--- src/rtl/layer_priority_mixer_pkg.sv ---
// Shared types and helpers for the layer priority mixer: packed RGB layout
// and the collision popcount test.
package mixer_pkg;

  localparam int CH_W    = 4;
  localparam int COLOR_W = 3 * CH_W;

  typedef struct packed {
    logic [CH_W-1:0] r;
    logic [CH_W-1:0] g;
    logic [CH_W-1:0] b;
  } rgb_t;

  // Packed colour is {R,G,B} with red in the MSBs.
  function automatic rgb_t rgb_unpack(input logic [COLOR_W-1:0] c);
    rgb_t px;
    px.r = c[3*CH_W-1 -: CH_W];
    px.g = c[2*CH_W-1 -: CH_W];
    px.b = c[CH_W-1 -: CH_W];
    return px;
  endfunction

  // Clearing the lowest set bit leaves something only if two or more bits were set.
  function automatic logic popcount_ge2(input logic [31:0] v);
    return (v & (v - 32'd1)) != 32'd0;
  endfunction

endpackage

--- src/rtl/layer_priority_mixer_if.sv ---
// Pixel bus between the object drawers, the mixer and the DAC side.
// The master drives layer data and reads the mixed pixel; the mixer is the slave.
interface layer_priority_mixer_if #(
  parameter int NUM_LAYERS = 4,
  parameter int CH_W       = 4
);
  localparam int COLOR_W = 3 * CH_W;
  localparam int TOP_W   = $clog2(NUM_LAYERS + 1);

  logic [NUM_LAYERS*COLOR_W-1:0] layer_rgb;
  logic [NUM_LAYERS-1:0]         layer_draw;
  logic [NUM_LAYERS-1:0]         layer_en;
  logic [COLOR_W-1:0]            bg_rgb;
  logic                          pix_valid;
  logic                          start_of_frame;

  logic [CH_W-1:0]               Red_level;
  logic [CH_W-1:0]               Green_level;
  logic [CH_W-1:0]               Blue_level;
  logic                          pix_valid_out;
  logic [TOP_W-1:0]              top_layer;
  logic [NUM_LAYERS-1:0]         collision_mask;

  modport master (
    output layer_rgb, layer_draw, layer_en, bg_rgb, pix_valid, start_of_frame,
    input  Red_level, Green_level, Blue_level, pix_valid_out, top_layer, collision_mask
  );

  modport slave (
    input  layer_rgb, layer_draw, layer_en, bg_rgb, pix_valid, start_of_frame,
    output Red_level, Green_level, Blue_level, pix_valid_out, top_layer, collision_mask
  );
endinterface

--- src/rtl/layer_priority_mixer_prio_enc.sv ---
// Combinational lowest-index-first priority encoder; idx = N when nothing is set.
module layer_prio_enc #(
  parameter int N = 4
) (
  input  logic [N-1:0]               qual,
  output logic [$clog2(N+1)-1:0]     idx,
  output logic                       any
);
  localparam int IW = $clog2(N + 1);

  always_comb begin
    idx = IW'(N);
    for (int i = N - 1; i >= 0; i--) begin
      if (qual[i]) begin
        idx = IW'(i);
      end
    end
  end

  assign any = |qual;
endmodule

--- src/rtl/layer_priority_mixer.sv ---
// N-layer pixel mixer: stage 1 qualifies draw requests, stage 2 picks the winner,
// blanks inactive pixels and accumulates the per-frame collision mask.
module layer_priority_mixer #(
  parameter int                  NUM_LAYERS = 4,
  parameter int                  CH_W       = mixer_pkg::CH_W,
  parameter int                  COLOR_W    = 3 * CH_W,
  parameter bit                  KEY_EN     = 1'b1,
  parameter logic [COLOR_W-1:0]  TRANS_KEY  = COLOR_W'(12'h0F0)
) (
  input  logic                   clk,
  input  logic                   reset,
  layer_priority_mixer_if.slave  bus
);
  import mixer_pkg::*;

  localparam int TOP_W = $clog2(NUM_LAYERS + 1);

  logic [NUM_LAYERS-1:0]         qual_next;
  logic [NUM_LAYERS-1:0]         qual_reg;
  logic [NUM_LAYERS*COLOR_W-1:0] rgb_s1_reg;
  logic [COLOR_W-1:0]            bg_s1_reg;
  logic                          valid_s1_reg;
  logic                          sof_s1_reg;

  logic [TOP_W-1:0]              win_idx;
  logic                          win_any;
  logic [COLOR_W-1:0]            sel_rgb_next;
  logic [TOP_W-1:0]              top_next;
  rgb_t                          px_next;
  logic [NUM_LAYERS-1:0]         contrib_next;

  logic [CH_W-1:0]               red_reg;
  logic [CH_W-1:0]               green_reg;
  logic [CH_W-1:0]               blue_reg;
  logic                          valid_out_reg;
  logic [TOP_W-1:0]              top_reg;
  logic [NUM_LAYERS-1:0]         live_reg;
  logic [NUM_LAYERS-1:0]         collision_reg;

  // A keyed or disabled layer is treated exactly as if it did not draw.
  generate
    for (genvar gi = 0; gi < NUM_LAYERS; gi++) begin : g_qual
      logic [COLOR_W-1:0] rgb_i;
      logic               keyed_i;
      assign rgb_i         = bus.layer_rgb[gi*COLOR_W +: COLOR_W];
      assign keyed_i       = KEY_EN && (rgb_i == TRANS_KEY);
      assign qual_next[gi] = bus.layer_draw[gi] & bus.layer_en[gi] & ~keyed_i;
    end
  endgenerate

  always_ff @(posedge clk) begin
    if (reset) begin
      qual_reg     <= '0;
      rgb_s1_reg   <= '0;
      bg_s1_reg    <= '0;
      valid_s1_reg <= 1'b0;
      sof_s1_reg   <= 1'b0;
    end else begin
      qual_reg     <= qual_next;
      rgb_s1_reg   <= bus.layer_rgb;
      bg_s1_reg    <= bus.bg_rgb;
      valid_s1_reg <= bus.pix_valid;
      sof_s1_reg   <= bus.start_of_frame;
    end
  end

  layer_prio_enc #(
    .N (NUM_LAYERS)
  ) u_enc (
    .qual (qual_reg),
    .idx  (win_idx),
    .any  (win_any)
  );

  always_comb begin
    sel_rgb_next = bg_s1_reg;
    for (int i = 0; i < NUM_LAYERS; i++) begin
      if (win_any && (win_idx == TOP_W'(i))) begin
        sel_rgb_next = rgb_s1_reg[i*COLOR_W +: COLOR_W];
      end
    end
    if (!valid_s1_reg) begin
      sel_rgb_next = '0;
    end
    top_next = valid_s1_reg ? win_idx : TOP_W'(NUM_LAYERS);
  end

  assign px_next      = rgb_unpack(sel_rgb_next);
  assign contrib_next = (valid_s1_reg && popcount_ge2(32'(qual_reg))) ? qual_reg : '0;

  always_ff @(posedge clk) begin
    if (reset) begin
      red_reg       <= '0;
      green_reg     <= '0;
      blue_reg      <= '0;
      valid_out_reg <= 1'b0;
      top_reg       <= TOP_W'(NUM_LAYERS);
      live_reg      <= '0;
      collision_reg <= '0;
    end else begin
      red_reg       <= px_next.r;
      green_reg     <= px_next.g;
      blue_reg      <= px_next.b;
      valid_out_reg <= valid_s1_reg;
      top_reg       <= top_next;
      // The SOF pixel opens the new frame, so its overlap seeds the fresh live mask.
      if (sof_s1_reg) begin
        collision_reg <= live_reg;
        live_reg      <= contrib_next;
      end else begin
        live_reg      <= live_reg | contrib_next;
      end
    end
  end

  assign bus.Red_level      = red_reg;
  assign bus.Green_level    = green_reg;
  assign bus.Blue_level     = blue_reg;
  assign bus.pix_valid_out  = valid_out_reg;
  assign bus.top_layer      = top_reg;
  assign bus.collision_mask = collision_reg;

endmodule

--- src/flat_wrapper.sv ---
// flat-port wrapper written by rule: the top's interface ports become plain ports
module layer_priority_mixer_flat import mixer_pkg::*;
#(
  parameter int                  NUM_LAYERS = 4,
  parameter int                  CH_W       = mixer_pkg::CH_W,
  parameter int                  COLOR_W    = 3 * CH_W,
  parameter bit                  KEY_EN     = 1'b1,
  parameter logic [COLOR_W-1:0]  TRANS_KEY  = COLOR_W'(12'h0F0)
)
  (clk, reset, bus_layer_rgb, bus_layer_draw, bus_layer_en, bus_bg_rgb, bus_pix_valid, bus_start_of_frame, bus_Red_level, bus_Green_level, bus_Blue_level, bus_pix_valid_out, bus_top_layer, bus_collision_mask);
  layer_priority_mixer_if #(.NUM_LAYERS(NUM_LAYERS), .CH_W(CH_W)) bus_i ();
  input  logic clk;
  input  logic reset;
  input wire logic [$bits(bus_i.layer_rgb)-1:0] bus_layer_rgb;
  input wire logic [$bits(bus_i.layer_draw)-1:0] bus_layer_draw;
  input wire logic [$bits(bus_i.layer_en)-1:0] bus_layer_en;
  input wire logic [$bits(bus_i.bg_rgb)-1:0] bus_bg_rgb;
  input wire logic [$bits(bus_i.pix_valid)-1:0] bus_pix_valid;
  input wire logic [$bits(bus_i.start_of_frame)-1:0] bus_start_of_frame;
  output wire logic [$bits(bus_i.Red_level)-1:0] bus_Red_level;
  output wire logic [$bits(bus_i.Green_level)-1:0] bus_Green_level;
  output wire logic [$bits(bus_i.Blue_level)-1:0] bus_Blue_level;
  output wire logic [$bits(bus_i.pix_valid_out)-1:0] bus_pix_valid_out;
  output wire logic [$bits(bus_i.top_layer)-1:0] bus_top_layer;
  output wire logic [$bits(bus_i.collision_mask)-1:0] bus_collision_mask;
  assign bus_i.layer_rgb = bus_layer_rgb;
  assign bus_i.layer_draw = bus_layer_draw;
  assign bus_i.layer_en = bus_layer_en;
  assign bus_i.bg_rgb = bus_bg_rgb;
  assign bus_i.pix_valid = bus_pix_valid;
  assign bus_i.start_of_frame = bus_start_of_frame;
  assign bus_Red_level = bus_i.Red_level;
  assign bus_Green_level = bus_i.Green_level;
  assign bus_Blue_level = bus_i.Blue_level;
  assign bus_pix_valid_out = bus_i.pix_valid_out;
  assign bus_top_layer = bus_i.top_layer;
  assign bus_collision_mask = bus_i.collision_mask;
  layer_priority_mixer #(.NUM_LAYERS(NUM_LAYERS), .CH_W(CH_W), .COLOR_W(COLOR_W), .KEY_EN(KEY_EN), .TRANS_KEY(TRANS_KEY)) u_core (.clk(clk), .reset(reset), .bus(bus_i));
endmodule
--- config.mk ---
export PLATFORM = asap7
export DESIGN_NAME = layer_priority_mixer_flat
export DESIGN_NICKNAME = d
export VERILOG_FILES = /design/src/rtl/layer_priority_mixer_pkg.sv /design/src/rtl/layer_priority_mixer_if.sv /design/src/rtl/layer_priority_mixer_prio_enc.sv /design/src/rtl/layer_priority_mixer.sv /design/src/flat_wrapper.sv
export SDC_FILE = /design/constraint.sdc
export NUM_CORES = 1
export LEC_CHECK = 0
export ABC_CLOCK_PERIOD_IN_PS = 540
export BUFFER_PORTS_ARGS = -buffer_cell BUFx2_ASAP7_75t_R
export CORE_MARGIN = 0.75
export CORE_UTILIZATION = 50
export CORNER = TC
export CTS_CLUSTER_SIZE = 24
export DETAILED_ROUTE_END_ITERATION = 6
export PLACE_DENSITY = 0.76
export SETUP_SLACK_MARGIN = 15.0
export SLEW_MARGIN = 40
export SYNTH_ARGS = -nofsm -noshare
export SYNTH_HDL_FRONTEND = slang
export SYNTH_HIERARCHICAL = 1
export SYNTH_MINIMUM_KEEP_SIZE = 0
export SYNTH_SLANG_ARGS = --single-unit
--- constraint.sdc ---
# times in ps, capacitances in fF
create_clock -name clk -period 540 [get_ports clk]
set_clock_uncertainty 15 [all_clocks]
set_input_delay 54 -clock clk [delete_from_list [all_inputs] [get_ports clk]]
set_output_delay 54 -clock clk [all_outputs]
set_load 1 [all_outputs]
--- asap7_excerpts/config.mk ---
# Some lines of asap7/config.mk
# The design's config.mk overrides what is set with ?=.
export DONT_USE_CELLS          = *x1p*_ASAP7* *xp*_ASAP7*
export DONT_USE_CELLS          += SDF* ICG*
export IO_PLACER_H             ?= M4
export IO_PLACER_V             ?= M5
export PLACE_DENSITY ?= 0.60
export MIN_ROUTING_LAYER       ?= M2
export MIN_CLK_ROUTING_LAYER   ?= M4
export MAX_ROUTING_LAYER       ?= M7
--- asap7_excerpts/tech.lef ---
# Some lines of asap7/lef/asap7_tech_1x_201209.lef
LAYER M2
  TYPE ROUTING ;
  DIRECTION HORIZONTAL ;
  WIDTH 0.018 ;
  PITCH 0.045 0.036 ;
END M2
LAYER M3
  TYPE ROUTING ;
  DIRECTION VERTICAL ;
  PITCH 0.036 ;
  WIDTH 0.018 ;
END M3
LAYER M4
  TYPE ROUTING ;
  DIRECTION HORIZONTAL ;
  PITCH 0.048 ;
  WIDTH 0.024 ;
END M4
LAYER M5
  TYPE ROUTING ;
  DIRECTION VERTICAL ;
  PITCH 0.048 ;
  WIDTH 0.024 ;
END M5
LAYER M6
  TYPE ROUTING ;
  DIRECTION HORIZONTAL ;
  PITCH 0.064 ;
  WIDTH 0.032 ;
END M6
LAYER M7
  TYPE ROUTING ;
  DIRECTION VERTICAL ;
  PITCH 0.064 ;
  WIDTH 0.032 ;
  TYPE ROUTING ;
  DIRECTION VERTICAL ;
END M7
# Some lines of asap7/lef/asap7sc7p5t_28_R_1x_220121a.lef
SITE asap7sc7p5t
  CLASS CORE ;
  SIZE 0.054 BY 0.270 ;
END asap7sc7p5t
--- asap7_excerpts/setRC.tcl ---
# Some lines of asap7/setRC.tcl
# Resistance in kohm and capacitance in fF, per um of wire. Final timing uses extracted values instead.
set_layer_rc -layer M2 -resistance 4.62311E-02 -capacitance 1.84542E-01
set_layer_rc -layer M3 -resistance 3.63251E-02 -capacitance 1.53955E-01
set_layer_rc -layer M4 -resistance 2.03083E-02 -capacitance 1.89434E-01
set_layer_rc -layer M5 -resistance 1.93005E-02 -capacitance 1.71593E-01
set_layer_rc -layer M6 -resistance 1.18619E-02 -capacitance 1.76146E-01
set_layer_rc -layer M7 -resistance 1.25311E-02 -capacitance 1.47030E-01
set_wire_rc -signal -resistance 3.23151E-02 -capacitance 1.73323E-01
set_wire_rc -clock -resistance 5.13971E-02 -capacitance 1.44549E-01
--- asap7_excerpts/cells.lib ---
/* Parts of the Liberty data used for synthesis and timing (excerpt, values as in the source). It
   holds, for a selection of cell families, the type with the most total area after synthesis of run
   1. It also covers part of the worst setup path after synthesis of run 1. Delay tables are given
   for some arcs of that path. Where several tables fit an arc's edges, the slowest sets its delay;
   tables that set no delay on this path are left out. All files have the units and conditions of
   the first. Other cells, attributes and tables are omitted. */
/* asap7/lib/NLDM/asap7sc7p5t_AO_RVT_TT_nldm_211120.lib.gz */
library (asap7sc7p5t_AO_RVT_TT_nldm_211120) {
  delay_model : table_lookup;
  capacitive_load_unit (1,ff);
  leakage_power_unit : "1pW";
  time_unit : "1ps";
  voltage_unit : "1V";
  input_threshold_pct_fall : 50;
  input_threshold_pct_rise : 50;
  nom_temperature : 25;
  nom_voltage : 0.7;
  output_threshold_pct_fall : 50;
  output_threshold_pct_rise : 50;
  slew_lower_threshold_pct_fall : 10;
  slew_lower_threshold_pct_rise : 10;
  slew_upper_threshold_pct_fall : 90;
  slew_upper_threshold_pct_rise : 90;
  operating_conditions (PVT_0P7V_25C) {
    process : 1;
    temperature : 25;
    voltage : 0.7;
  }
  lu_table_template (delay_template_7x7_x1) {
    variable_1 : input_net_transition;
    variable_2 : total_output_net_capacitance;
  }
  cell (AOI221x1_ASAP7_75t_R) {
    area : 0.20412;
    leakage_power () {
      value : 109.734;
    }
    pin (Y) {
      direction : output;
      function : "(!A1 * !B1 * !C) + (!A1 * !B2 * !C) + (!A2 * !B1 * !C) + (!A2 * !B2 * !C)";
      timing () {
        related_pin : "B1";
        timing_sense : negative_unate;
        timing_type : combinational;
        when : "(A1 * !A2 * B2 * !C)";
        cell_rise (delay_template_7x7_x1) {
          index_1 ("5, 10, 20, 40, 80, 160, 320");
          index_2 ("0.72, 1.44, 2.88, 5.76, 11.52, 23.04, 46.08");
          values ( \
            "13.1439, 17.3886, 25.7706, 42.4369, 75.6997, 142.181, 275.154", \
            "14.4422, 18.7248, 27.1468, 43.8217, 77.0849, 143.577, 276.554", \
            "16.8971, 21.2242, 29.6659, 46.4419, 79.7317, 146.247, 279.185", \
            "20.335, 25.5913, 34.7657, 51.5779, 84.9519, 151.461, 284.418", \
            "25.2162, 31.8179, 42.8867, 61.5111, 95.2678, 161.487, 294.938", \
            "31.1511, 39.8179, 54.1288, 77.3205, 115.116, 181.748, 314.451", \
            "37.993, 49.6024, 68.7499, 98.7858, 145.576, 222.551, 356.684" \
          );
        }
      }
    }
    pin (A1) {
      direction : input;
      capacitance : 0.882277;
      rise_capacitance : 0.86557;
      fall_capacitance : 0.882277;
    }
    pin (A2) {
      direction : input;
      capacitance : 0.835462;
      rise_capacitance : 0.826787;
      fall_capacitance : 0.835462;
    }
    pin (B1) {
      direction : input;
      capacitance : 0.88196;
      rise_capacitance : 0.869518;
      fall_capacitance : 0.88196;
    }
    pin (B2) {
      direction : input;
      capacitance : 0.841105;
      rise_capacitance : 0.8349;
      fall_capacitance : 0.841105;
    }
    pin (C) {
      direction : input;
      capacitance : 0.869254;
      rise_capacitance : 0.869254;
      fall_capacitance : 0.868518;
    }
  }
}
/* asap7/lib/NLDM/asap7sc7p5t_INVBUF_RVT_TT_nldm_220122.lib.gz */
library (asap7sc7p5t_INVBUF_RVT_TT_nldm_211120) {
  cell (INVx1_ASAP7_75t_R) {
    area : 0.04374;
    leakage_power () {
      value : 51.1588;
    }
    pin (Y) {
      direction : output;
      function : "!A";
    }
    pin (A) {
      direction : input;
      capacitance : 0.619928;
      rise_capacitance : 0.619928;
      fall_capacitance : 0.619647;
    }
  }
}
/* asap7/lib/NLDM/asap7sc7p5t_SEQ_RVT_TT_nldm_220123.lib */
library (asap7sc7p5t_SEQ_RVT_TT_nldm_220123) {
  lu_table_template (delay_template_7x7) {
    variable_1 : input_net_transition;
    variable_2 : total_output_net_capacitance;
  }
  cell (DFFHQNx1_ASAP7_75t_R) {
    area : 0.2916;
    leakage_power () {
      value : 229.737;
    }
    pin (QN) {
      direction : output;
      function : "IQN";
      timing () {
        related_pin : "CLK";
        timing_sense : non_unate;
        timing_type : rising_edge;
        cell_rise (delay_template_7x7) {
          index_1 ("5, 10, 20, 40, 80, 160, 320");
          index_2 ("0.72, 1.44, 2.88, 5.76, 11.52, 23.04, 46.08");
          values ( \
            "46.8856, 51.7585, 59.6949, 73.0025, 96.6372, 142.289, 233.065", \
            "48.6113, 53.4897, 61.4278, 74.7336, 98.3684, 144.016, 234.801", \
            "51.8696, 56.7494, 64.6866, 77.9935, 101.628, 147.28, 238.056", \
            "57.2704, 62.1524, 70.0953, 83.3979, 107.046, 152.682, 243.462", \
            "64.7174, 69.5804, 77.5282, 90.8352, 114.478, 160.117, 250.894", \
            "74.8327, 79.7006, 87.6505, 100.964, 124.6, 170.263, 261.046", \
            "88.0252, 92.9301, 100.866, 114.184, 137.832, 183.475, 274.383" \
          );
        }
      }
    }
    pin (CLK) {
      direction : input;
      capacitance : 0.474736;
      rise_capacitance : 0.474467;
      fall_capacitance : 0.474736;
    }
    pin (D) {
      direction : input;
      capacitance : 0.558822;
      rise_capacitance : 0.558822;
      fall_capacitance : 0.555706;
    }
    ff (IQN,IQNN) {
      clocked_on : "CLK";
      next_state : "!D";
    }
  }
}
/* asap7/lib/NLDM/asap7sc7p5t_SIMPLE_RVT_TT_nldm_211120.lib.gz */
library (asap7sc7p5t_SIMPLE_RVT_TT_nldm_211120) {
  lu_table_template (delay_template_7x7_x1) {
    variable_1 : input_net_transition;
    variable_2 : total_output_net_capacitance;
  }
  cell (AND2x2_ASAP7_75t_R) {
    area : 0.08748;
    leakage_power () {
      value : 149.786;
    }
    pin (Y) {
      direction : output;
      function : "(A * B)";
    }
    pin (A) {
      direction : input;
      capacitance : 0.483326;
      rise_capacitance : 0.483326;
      fall_capacitance : 0.470103;
    }
    pin (B) {
      direction : input;
      capacitance : 0.526322;
      rise_capacitance : 0.526025;
      fall_capacitance : 0.526322;
    }
  }
  cell (AND3x1_ASAP7_75t_R) {
    area : 0.08748;
    pin (Y) {
      direction : output;
      function : "(A * B * C)";
      timing () {
        related_pin : "A";
        timing_sense : positive_unate;
        timing_type : combinational;
        cell_fall (delay_template_7x7_x1) {
          index_1 ("5, 10, 20, 40, 80, 160, 320");
          index_2 ("0.72, 1.44, 2.88, 5.76, 11.52, 23.04, 46.08");
          values ( \
            "13.8112, 16.4635, 21.3228, 30.7402, 49.4313, 86.7502, 161.356", \
            "15.6351, 18.288, 23.1611, 32.5894, 51.2921, 88.6078, 163.219", \
            "18.9512, 21.6271, 26.5199, 35.9318, 54.6413, 91.9571, 166.57", \
            "23.537, 26.3348, 31.3535, 40.8428, 59.5461, 96.8448, 171.485", \
            "29.7724, 32.7589, 37.8929, 47.4787, 66.1869, 103.551, 178.252", \
            "37.9195, 41.2183, 46.6015, 56.2347, 74.942, 112.38, 187.077", \
            "48.4817, 52.2812, 58.1497, 68.1006, 86.8403, 124.176, 199.018" \
          );
        }
      }
    }
    pin (A) {
      direction : input;
      capacitance : 0.589755;
      rise_capacitance : 0.589102;
      fall_capacitance : 0.589755;
    }
    pin (B) {
      direction : input;
      capacitance : 0.553015;
      rise_capacitance : 0.553015;
      fall_capacitance : 0.541101;
    }
    pin (C) {
      direction : input;
      capacitance : 0.55229;
      rise_capacitance : 0.55229;
      fall_capacitance : 0.539277;
    }
  }
}
* Use of the excerpt's cells after synthesis of run 1
** Cells by type
- DFFHQNx1 :: count 90, total area 26.244 µm²
- AND2x2 :: count 69, total area 6.036 µm²
- AOI221x1 :: count 12, total area 2.449 µm²
- INVx1 :: count 40, total area 1.750 µm²
- AND3x1 :: count 15, total area 1.312 µm²
- other types (20) :: count 104, total area 10.235 µm²
- all cells :: count 330, total area 48.027 µm²

* Slew, load and delay along the worst setup path after synthesis of run 1
Ideal clock, no wire load.
** Start of the path
- Path kind :: flip-flop to flip-flop
- Clock arrival at the launching flip-flop :: 0.0 ps
** Arc by arc
- DFFHQNx1 :: pins CLK->QN, edge in and out rise->rise, slew at the input 0.0 ps, load capacitance 3.43 fF, cell delay 60.5 ps
- INVx1 :: pins A->Y, edge in and out rise->fall, slew at the input 41.7 ps, load capacitance 2.68 fF, cell delay 24.0 ps
- OR4x2 :: pins C->Y, edge in and out fall->fall, slew at the input 27.0 ps, load capacitance 4.02 fF, cell delay 56.8 ps
- INVx4 :: pins A->Y, edge in and out fall->rise, slew at the input 26.6 ps, load capacitance 2.34 fF, cell delay 11.6 ps
- INVx1 :: pins A->Y, edge in and out rise->fall, slew at the input 12.6 ps, load capacitance 1.06 fF, cell delay 9.6 ps
- AND3x1 :: pins A->Y, edge in and out fall->fall, slew at the input 10.5 ps, load capacitance 1.71 fF, cell delay 19.4 ps
- BUFx3 :: pins A->Y, edge in and out fall->fall, slew at the input 14.9 ps, load capacitance 5.39 fF, cell delay 25.6 ps
- AND3x1 :: pins C->Y, edge in and out fall->fall, slew at the input 16.7 ps, load capacitance 0.48 fF, cell delay 18.5 ps
- AO221x1 :: pins C->Y, edge in and out fall->fall, slew at the input 6.9 ps, load capacitance 0.88 fF, cell delay 30.6 ps
- AOI221x1 :: pins B1->Y, edge in and out fall->rise, slew at the input 13.3 ps, load capacitance 0.56 fF, cell delay 14.3 ps
** End of the path
- Data arrival time :: 270.9 ps
- Required time :: 503.5 ps
- Slack :: 232.6 ps

==> results of run 1 <==
==> routing by layer <==
metal | share of wire, % | vias up
M1 | - | 1551
M2 | 35 | 1909
M3 | 52 | 194
M4 | 8.3 | 62
M5 | 4.4 | 0
M6 | 0 | 0
M7 | 0 | -
==> worst min-delay path, delay by kind of cell <==
family                 cells  cell delay [ps]
AND/OR/NAND/NOR            1               20
buffers and inverters      2               35
==> layout make-up <==
type	count	area (um^2)	area share, %
Sequential cell	90	26.2	39.2
Clock buffer	11	0.977	1.46
Tap cell	72	2.10	3.13
Timing Repair Buffer	230	16.8	25.0
Inverter	43	2.04	3.05
Multi-Input combinational cell	179	18.4	27.5
Clock inverter	5	0.437	0.653
==> layout by cell type, fill, tap and decap left out, drive strengths merged <==
cell	instances
OR3	5
OA211	4
AND3	15
OR2	1
BUF	241
AO221	12
OR4	8
OAI22	2
INV	48
AND4	4
OA21	4
OR5	5
AOI221	12
AO21	25
AOI21	1
AND2	69
DFFHQN	90
NAND2	7
NOR2	5
==> Yosys cell counts <==
cell type  number  area share [%]
DFFHQNx1       90              55
AND2x2         69              13
INVx1          40             3.6
AO21x1         25             4.6
BUFx2          16             2.4
AND3x1         15             2.7
AO221x1        12             3.6
AOI221x1       12             5.1
NAND2x1         7             1.3
OR4x1           7             1.5
NOR2x1          5            0.91
OR3x1           5            0.91
OR5x1           5             1.2
OA211x2         4            0.97
OA21x2          4            0.85
AND4x1          3            0.64
BUFx3           2            0.36
OAI22x1         2            0.61
AND4x2          1            0.24
AOI21x1         1            0.24
INVx2           1            0.12
INVx4           1            0.18
INVx6           1            0.24
OR2x2           1            0.18
OR4x2           1            0.24
==> worst max path at each step <==
stage and to:
6_report u_core/bus.Green_level[1], 4_1_cts u_core/bus.Green_level[1], 3_5_place_dp u_core/bus.Blue_level[1], 3_3_place_gp u_core/bus.Green_level[1]
2_1_floorplan u_core/bus.Green_level[3], 5_1_grt u_core/bus.Green_level[1]
==> repair_timing <==
| item | 4_1_cts | 5_1_grt |
|---|---|---|
| endpoints found under the setup margin | 0 | 0 |
| gates resized for setup | 0 | 0 |
| endpoints found under the hold margin | 68 | 38 |
| hold buffers | 101 | 38 |
==> metrics by stage <==
step           power (W)  instances
2_1_floorplan   0.000245        330
3_3_place_gp    0.000259        475
3_5_place_dp    0.000259        475
4_1_cts         0.000363        592
5_1_grt         0.000378        630
6_report        0.000368        630
==> cells by family (layout without fill, tap and decap cells) <==
kind of cell / count (synthesis) / in the layout / synth area share (%)
AND/OR/NAND/NOR: 119 / 119 / 22.4
flip-flops: 90 / 90 / 54.6
buffers and inverters: 61 / 289 / 6.98
AO/OA/AOI/OAI: 60 / 60 / 16.0
==> power groups by stage <==
stage	Clock, W	Sequential, W	Combinational (W)
after floorplan	0	0.000213	0.0000313
after global placement	0	0.000214	0.0000449
after detailed placement	0	0.000214	0.0000450
after CTS	0.000101	0.000205	0.0000570
after global routing	0.000107	0.000206	0.0000657
final	0.000100	0.000205	0.0000629
==> results.yml, run 1 <==
finish:
  largest_reg_flops: 48
  syn_to_final_growth_pct: 39.5
  n_antenna_cell: 0
  drive_above_1_share_pct: 59.1
  finish.utilization_pct: 70.5
  nFillCells: 452
  postLayoutCellArea_um2: 67.0
  nets: 625
power:
  leakage_nw: 56.2
  p_clk_share_pct: 27.2
  seq_power_share_pct: 55.8
  powerDensity_nw_per_um2: 5500
  comb_power_share_pct: 17.1
  peakVddDrop_v: 0.00198
  swShare_pct: 26.2
  switching_power_w: 0.0000966
  cellInternalPower_w: 0.000272
grt:
  m2_usage_pct: 20.2
  use_m3_pct: 21.1
  track_usage_pct: 9.96
  use_m4_pct: 3.59
  grt_pass1_vias: 3516
  overflow: 0
  busiest_layer: "M3"
  grt_max_degree: 73
  grt_pass1_wl_um: 1570
routing:
  wl_um: 1080
  wl_m2_um: 378
  drtAntennaViolNets: 0
  wl_m4_um: 89
  avgViaCountPerCell: 5.90
  wl_m3_um: 560
  dr.pass1.iters: 3
  wire_per_inst_um: 1.71
  drt_iter0_drc: 29
  drc: 0
  vias: 3716
sta:
  slew_viol_final: 0
  fmax_ghz: 2.74
  fin_crit_sh_pct: 67.5
  period_needed_ps: 364
  hold_viol: 0
  holdWs_ps: 6.15
  finalSetupViolCount: 0
  rsz0062_at_grt: "false"
  worstMarginPinSlew_ps: 184
  finalSetupTns_ps: 0
  relSlewSlack_pct: 42.5
  worst_slack_ps: 176
critical_path:
  r2r_start: "u_core/qual_reg[1]"
  end_kind: "flop"
  r2r_slack_ps: 176
  arrival_ps: 400
  crit_type: "flop to flop"
  critical-path-slowest-cell: "DFFHQNx1"
  cp_max_fo: 13
  crit_cells: 6
  crit_path_frequent_cell: "INVx1"
  path_cells: "INVx1, OR4x2, INVx1, OR3x1, NOR2x1, AOI221x1"
  rr_endpoint: "u_core/bus.Green_level[1]"
  critical-path-top-delay-family: "simple AND/OR/NAND/NOR gates"
  critPathLaunch: "u_core/qual_reg[1]"
  worst_r2r_path_depth: 6
  worstSetupStartpointType: "flop"
  required_ps: 576
  path_buf_inv: 2
  cp_slowest_stage_delay_ps: 75
floorplan:
  dieArea_um2: 128
  ioPinCount: 92
  die_h_um: 11.3
  coreArea_um2: 95.0
  rows: 36
  die_w_um: 11.3
  initial_core_util_pct: 50.6
cts:
  clock_sinks: 90
  cts_made_buffers: 9
  htreeDepth: 3
  insertion_delay_ps: 68
  ctsLongestPathBuffers: 2
  cts_setup_buffers: 0
  clk_pin_slew_ps: 43
  root_buffer: "BUFx2"
  cts_tree: "built"
synth:
  syn-cell-area_um2: 48.0
  syn_avg_cell_area_um2: 0.146
  ys_ff_latch: 90
  yosysSeqAreaShare_pct: 54.6
  synth_cells: 330
  ys.warnings.count: 34
  ys_types: 25
  postSynthNetCount: 402
placed_design:
  dpl_worst_slack_ps: 187
  gp_congestion: 0.558
  hpwl_um: 638
  place_area_um2: 55.4
  io_buffers: 91
worst_hold_path:
  hold_start: "bus_layer_rgb[43]"
  min_path_type: "input pin to flop"
  hold-path-cell-count: 3
  min_to: "u_core/rgb_s1_reg[43]"
run:
  maxCapViolations: 0
outcome:
  status: "complete, no violations"
No activity file was read; power rests on OpenSTA's default activity.
==> inputs of run 2 (changes only) <==
--- a/config.mk
+++ b/config.mk
@@ -5,14 +5,14 @@
 export SDC_FILE = /design/constraint.sdc
 export NUM_CORES = 1
 export LEC_CHECK = 0
-export ABC_CLOCK_PERIOD_IN_PS = 540
+export ABC_CLOCK_PERIOD_IN_PS = 335
 export BUFFER_PORTS_ARGS = -buffer_cell BUFx2_ASAP7_75t_R
 export CORE_MARGIN = 0.75
-export CORE_UTILIZATION = 50
+export CORE_UTILIZATION = 48
 export CORNER = TC
 export CTS_CLUSTER_SIZE = 24
 export DETAILED_ROUTE_END_ITERATION = 6
-export PLACE_DENSITY = 0.76
+export PLACE_DENSITY = 0.77
 export SETUP_SLACK_MARGIN = 15.0
 export SLEW_MARGIN = 40
 export SYNTH_ARGS = -nofsm -noshare
==> constraint.sdc (replaced) <==
# times in ps, capacitances in fF
create_clock -name clk -period 335 [get_ports clk]
set_clock_uncertainty 15 [all_clocks]
set_input_delay 33.5 -clock clk [delete_from_list [all_inputs] [get_ports clk]]
set_output_delay 33.5 -clock clk [all_outputs]
set_load 1 [all_outputs]
==> run 2 against run 1 <==
  * Register-to-register slack got worse by 150 ps
  * Maximum frequency increased by 18%
  * Power increased by 82%
  * Die area increased by 3.6%
  * Clock power increased by 120%
  * Non-clock buffer count increased by 76
  * Setup slack got worse by 150 ps
  * Via count increased by 9.6%
  * Highest routed layer unchanged
  * Sequential share of layout area decreased by 3.5 points
  * Global-route usage decreased by 0.92 points
==> results.yml, run 2 (same netlist as run 1, synthesis figures left out) <==
finish:
  final_common_cell: "BUFx2"
  syn_to_final_growth_pct: 53.0
  n_antenna_cell: 0
  largest_reg_flops: 48
  fin_cells: 706
  finish.utilization_pct: 75.7
  drive_above_1_share_pct: 64.4
  nFillCells: 421
  final_cell_mix: "BUFx2, DFFHQNx1, AND2x2, INVx1, AO21x1"
  nets: 701
cts:
  root_buffer: "BUFx2"
  insertion_delay_ps: 68
  clock_sinks: 90
  htreeDepth: 3
  ctsLongestPathBuffers: 2
  cts_made_buffers: 9
  cts_tree: "built"
  clk_pin_slew_ps: 46
critical_path:
  path_buf_inv: 3
  arrival_ps: 343
  critical-path-slowest-cell: "DFFHQNx1"
  crit_end: "u_core/bus.Blue_level[0]"
  end_kind: "flop"
  r2r_start: "u_core/qual_reg[2]"
  required_ps: 370
  crit_type: "flop to flop"
  path_cells: "INVx1, OR4x2, INVx4, INVx1, AND3x2, AND3x1, AO221x1, AOI221x1"
  critPathLaunch: "u_core/qual_reg[2]"
  crit_cells: 8
  rr_endpoint: "u_core/bus.Blue_level[0]"
  worstSetupStartpointType: "flop"
  critical-path-top-delay-family: "simple AND/OR/NAND/NOR gates"
  cp_slowest_stage_delay_ps: 71
  worst_r2r_path_depth: 8
  r2r_slack_ps: 27
  crit_path_frequent_cell: "INVx1"
  cp_max_fo: 12
power:
  totalPowerFinal_w: 0.000670
  powerDensity_nw_per_um2: 9120
  leakage_nw: 64.4
  peakVddDrop_v: 0.00497
sta:
  relSlewSlack_pct: 69.1
  finalSetupTns_ps: 0
  fmax_ghz: 3.25
  finalSetupViolCount: 0
  period_needed_ps: 308
  worstMarginPinSlew_ps: 98.9
  slew_viol_final: 0
  hold_viol: 0
  rsz0062_at_grt: "false"
  fin_crit_sh_pct: 92.0
floorplan:
  die_w_um: 11.5
  initial_core_util_pct: 49.5
  coreArea_um2: 97.1
  die_h_um: 11.5
  rows: 36
  ioPinCount: 92
  dieArea_um2: 132
run:
  maxCapViolations: 0
routing:
  avgViaCountPerCell: 5.77
  drtAntennaViolNets: 0
  drt_iter0_drc: 126
  wl_um: 1170
  wire_per_inst_um: 1.65
  vias: 4071
  drc: 0
  dr.pass1.iters: 4
placed_design:
  gp_congestion: 0.565
  io_buffers: 91
  dp.cells: 480
  hpwl_um: 702
grt:
  track_usage_pct: 9.03
  grt_pass1_wl_um: 1580
  grt_max_degree: 48
  overflow: 0
  grt_pass1_vias: 3558
worst_hold_path:
  min_path_type: "input pin to flop"
outcome:
  status: "complete, no violations"
## run 2: changes by cell type in the layout (fill, tap and decap cells not counted)
| cell | before | now |
|---|---|---|
| BUFx6f | 0 | 1 |
| BUFx3 | 0 | 5 |
| AND3x2 | 0 | 1 |
| BUFx24 | 0 | 2 |
| NOR2x1 | 5 | 4 |
| BUFx2 | 239 | 309 |
| NOR2x2 | 0 | 1 |
| INVx5 | 1 | 3 |
| AND3x1 | 15 | 14 |
| INVx3 | 4 | 0 |
| BUFx4f | 1 | 0 |
| INVx2 | 1 | 2 |
## run 2: timing repair
item                                    CTS  global route
endpoints found under the setup margin    1            12
hold buffers                            103           106
gates resized for setup                   1             1
endpoints found under the hold margin    69            37
setup buffers                             0             1
## run 2: metal layers
layer  part of all wire (%)  GRT usage, %  routed length, um  up-vias
M7                        0             0                  0        -
M6                        0             0                  0        0
M5                      3.5          3.07                 41        0
M4                      8.1          2.69                 95       49
M3                       53          17.8                613      254
M2                       36          20.6                416     2065
M1                        -             -                  -     1703
## run 2: how the worst min path moves through the flow
stage | cells after the start | startpoint | end | slack [ps]
global placement | 2 | bus_layer_draw[1] | u_core/qual_reg[1] | 38
CTS | 2 | bus_layer_rgb[38] | u_core/rgb_s1_reg[38] | -37
floorplan | 1 | reset | u_core/live_reg[2] | 16
finish | 4 | bus_layer_rgb[47] | u_core/rgb_s1_reg[47] | 4
global route | 4 | bus_layer_rgb[47] | u_core/rgb_s1_reg[47] | -0.9
detailed placement | 2 | bus_layer_draw[1] | u_core/qual_reg[1] | 38
## run 2: final cells by class
class	count	area, um^2	share of cell area, %
clock buffer	12	1.74	2.36
clock inverter	4	0.423	0.575
inverter	43	2.03	2.76
multi-input combinational	179	18.5	25.2
sequential	90	26.2	35.7
tap	72	2.10	2.86
timing repair buffer	306	22.5	30.6
## run 2: metrics by stage
stage / hold slack (ps) / cell area, um^2 / setup WS, ps
after floorplan: 15.7 / 48.0 / 27.6
after global placement: 37.9 / 55.9 / 34.3
after detailed placement: 37.9 / 55.9 / 25.3
after CTS: -36.7 / 65.6 / 16.2
after global routing: -0.928 / 73.5 / 15.4
final: 4.02 / 73.5 / 26.9
## run 2: worst reg2reg max path, stage delays in order, from the launching register on
cell,delay (ps)
DFFHQNx1,71
INVx1,20
OR4x2,56
INVx4,13
INVx1,11
AND3x2,29
AND3x1,25
AO221x1,34
AOI221x1,17
## run 2: power breakdown
group	internal, W	switching (W)	total (W)
sequential	0.000326	0.00000539	0.000331
combinational	0.0000703	0.0000460	0.000116
clock	0.000107	0.000116	0.000223
total	0.000503	0.000167	0.000670
==> inputs of run 3 (changes only) <==
--- a/config.mk
+++ b/config.mk
@@ -5,14 +5,14 @@
 export SDC_FILE = /design/constraint.sdc
 export NUM_CORES = 1
 export LEC_CHECK = 0
-export ABC_CLOCK_PERIOD_IN_PS = 335
+export ABC_CLOCK_PERIOD_IN_PS = 380
 export BUFFER_PORTS_ARGS = -buffer_cell BUFx2_ASAP7_75t_R
 export CORE_MARGIN = 0.75
-export CORE_UTILIZATION = 48
+export CORE_UTILIZATION = 50
 export CORNER = TC
 export CTS_CLUSTER_SIZE = 24
 export DETAILED_ROUTE_END_ITERATION = 6
-export PLACE_DENSITY = 0.77
+export PLACE_DENSITY = 0.76
 export SETUP_SLACK_MARGIN = 15.0
 export SLEW_MARGIN = 40
 export SYNTH_ARGS = -nofsm -noshare
==> constraint.sdc (replaced) <==
# times in ps, capacitances in fF
create_clock -name clk -period 380 [get_ports clk]
set_clock_uncertainty 15 [all_clocks]
set_input_delay 38 -clock clk [delete_from_list [all_inputs] [get_ports clk]]
set_output_delay 38 -clock clk [all_outputs]
set_load 1 [all_outputs]
==> run 3 against run 2 <==
  * Non-clock buffer count is 42 lower
  * Critical path depth stayed put
  * Via count is 3.3% lower
  * Global-route usage is 0.82 points higher
  * Sequential share of layout area is 2.0 points higher
  * Final cell count is 5.9% lower
  * Combinational power is 19% lower
  * First-iteration DRC count is 40% lower
  * Sequential power is 12% lower
  * Critical endpoint is now u_core/bus.Blue_level[2]
  * Largest cell class unchanged
  * Largest power group unchanged
==> results.yml, run 3 (same netlist as run 1, synthesis figures left out) <==
cts:
  cts_resized: 0
  insertion_delay_ps: 67
  root_buffer: "BUFx2"
  ctsLongestPathBuffers: 2
  htreeDepth: 3
  cts_made_buffers: 9
  clk_pin_slew_ps: 43
  cts_tree: "built"
  clock_sinks: 90
grt:
  track_usage_pct: 9.85
  grt_pass1_vias: 3464
  grt_max_degree: 43
  grt_pass1_wl_um: 1570
  overflow: 0
floorplan:
  dieArea_um2: 128
  die_h_um: 11.3
  coreArea_um2: 95.0
  initial_core_util_pct: 50.6
  ioPinCount: 92
  rows: 36
  die_w_um: 11.3
placed_design:
  place_area_um2: 55.8
  io_buffers: 91
  hpwl_um: 700
  dp.cells: 478
  gp_congestion: 0.565
  dpl_worst_slack_ps: 57.3
finish:
  drive_above_1_share_pct: 61.5
  syn_to_final_growth_pct: 44.8
  postLayoutCellArea_um2: 69.6
  nets: 659
  n_antenna_cell: 0
  nFillCells: 434
  largest_reg_flops: 48
  final_cell_mix: "BUFx2, DFFHQNx1, AND2x2, INVx1, AO21x1"
  fin_cells: 664
  final_common_cell: "BUFx2"
critical_path:
  required_ps: 414
  cp_slowest_stage_delay_ps: 76
  r2r_start: "u_core/qual_reg[1]"
  path_buf_inv: 3
  rr_endpoint: "u_core/bus.Blue_level[2]"
  path_cells: "INVx1, OR4x2, INVx4, INVx1, AND3x1, AND3x1, AO221x1, AOI221x1"
  worstSetupStartpointType: "flop"
  arrival_ps: 370
  cp_max_fo: 12
  critical-path-top-delay-family: "simple AND/OR/NAND/NOR gates"
  r2r_slack_ps: 44
  crit_type: "flop to flop"
  end_kind: "flop"
  critical-path-slowest-cell: "DFFHQNx1"
  worst_r2r_path_depth: 8
sta:
  worstMarginPinSlew_ps: 109
  slew_viol_final: 0
  rsz0062_at_grt: "false"
  fmax_ghz: 2.97
  period_needed_ps: 336
  worst_slack_ps: 43.7
  finalSetupViolCount: 0
  holdWs_ps: 4.24
  relSlewSlack_pct: 66.0
  finalSetupTns_ps: 0
  fin_crit_sh_pct: 88.5
  hold_viol: 0
routing:
  drc: 0
  wl_m3_um: 558
  wl_m4_um: 100
  drt_iter0_drc: 76
  vias: 3937
  wire_per_inst_um: 1.67
  dr.pass1.iters: 2
  wl_m2_um: 412
  wl_um: 1110
  avgViaCountPerCell: 5.93
  drtAntennaViolNets: 0
outcome:
  status: "complete, no violations"
power:
  cellInternalPower_w: 0.000394
  p_clk_share_pct: 26.9
  comb_power_share_pct: 17.8
  switching_power_w: 0.000134
  peakVddDrop_v: 0.00248
  seq_power_share_pct: 55.3
  swShare_pct: 25.4
  powerDensity_nw_per_um2: 7600
  leakage_nw: 59.1
worst_hold_path:
  min_to: "u_core/rgb_s1_reg[0]"
  hold-path-cell-count: 4
  hold_start: "bus_layer_rgb[0]"
  min_path_type: "input pin to flop"
run:
  maxCapViolations: 0
[run 3: changes by cell type in the layout (fill, tap and decap cells not counted), sizes merged]
cell  delta
INV      -1
BUF     -41
[run 3: layer usage]
metal	up-vias	track usage (%)	part of all wire, %
M6	0	0	0
M7	-	0	0
M4	51	3.68	9.0
M5	0	3.49	3.3
M3	223	19.3	50
M1	1619	-	-
M2	2044	21.8	37
[run 3: layout make-up]
| cell class | count | area, um^2 | share of cell area (%) |
|---|---|---|---|
| Sequential cell | 90 | 26.2 | 37.7 |
| Inverter | 43 | 2.03 | 2.91 |
| Multi-Input combinational cell | 179 | 18.4 | 26.5 |
| Tap cell | 72 | 2.10 | 3.02 |
| Clock inverter | 3 | 0.248 | 0.356 |
| Clock buffer | 13 | 1.17 | 1.68 |
| Timing Repair Buffer | 264 | 19.3 | 27.8 |
[run 3: how the worst max path moves through the flow]
stage	start	end	slack, ps	depth (start not counted)
final	u_core/qual_reg[1]	u_core/bus.Blue_level[2]	44	8
after global routing	u_core/qual_reg[1]	u_core/bus.Red_level[2]	32	8
after CTS	u_core/qual_reg[1]	u_core/bus.Green_level[2]	47	8
after detailed placement	u_core/qual_reg[1]	u_core/bus.Green_level[2]	57	8
after global placement	u_core/qual_reg[1]	u_core/bus.Green_level[1]	65	8
after floorplan	u_core/qual_reg[1]	u_core/bus.Green_level[3]	73	9
[run 3: repair_timing]
item                                    in CTS  in global routing
hold buffers                               101                 69
hold endpoints to repair                    69                 39
setup buffers                                0                  0
endpoints found under the setup margin       0                  0
[run 3: worst min-delay path: stages]
cell    delay [ps]
BUFx2           15
BUFx2           18
BUFx2           18
AND2x2          19
[run 3: power groups by stage]
| stage | Sequential, W | Combinational [W] | Clock, W |
|---|---|---|---|
| after CTS | 0.000292 | 0.0000809 | 0.000142 |
| after floorplan | 0.000303 | 0.0000445 | 0 |
| after global placement | 0.000304 | 0.0000632 | 0 |
| after detailed placement | 0.000304 | 0.0000640 | 0 |
| after global routing | 0.000293 | 0.0000987 | 0.000149 |
| final | 0.000292 | 0.0000942 | 0.000142 |
[run 3: through the flow]
stage               utilization (%)  total power (W)
detailed placement             58.7         0.000368
CTS                            67.9         0.000515
global placement               58.7         0.000368
floorplan                         -         0.000348
global route                   73.2         0.000541
finish                         73.2         0.000529
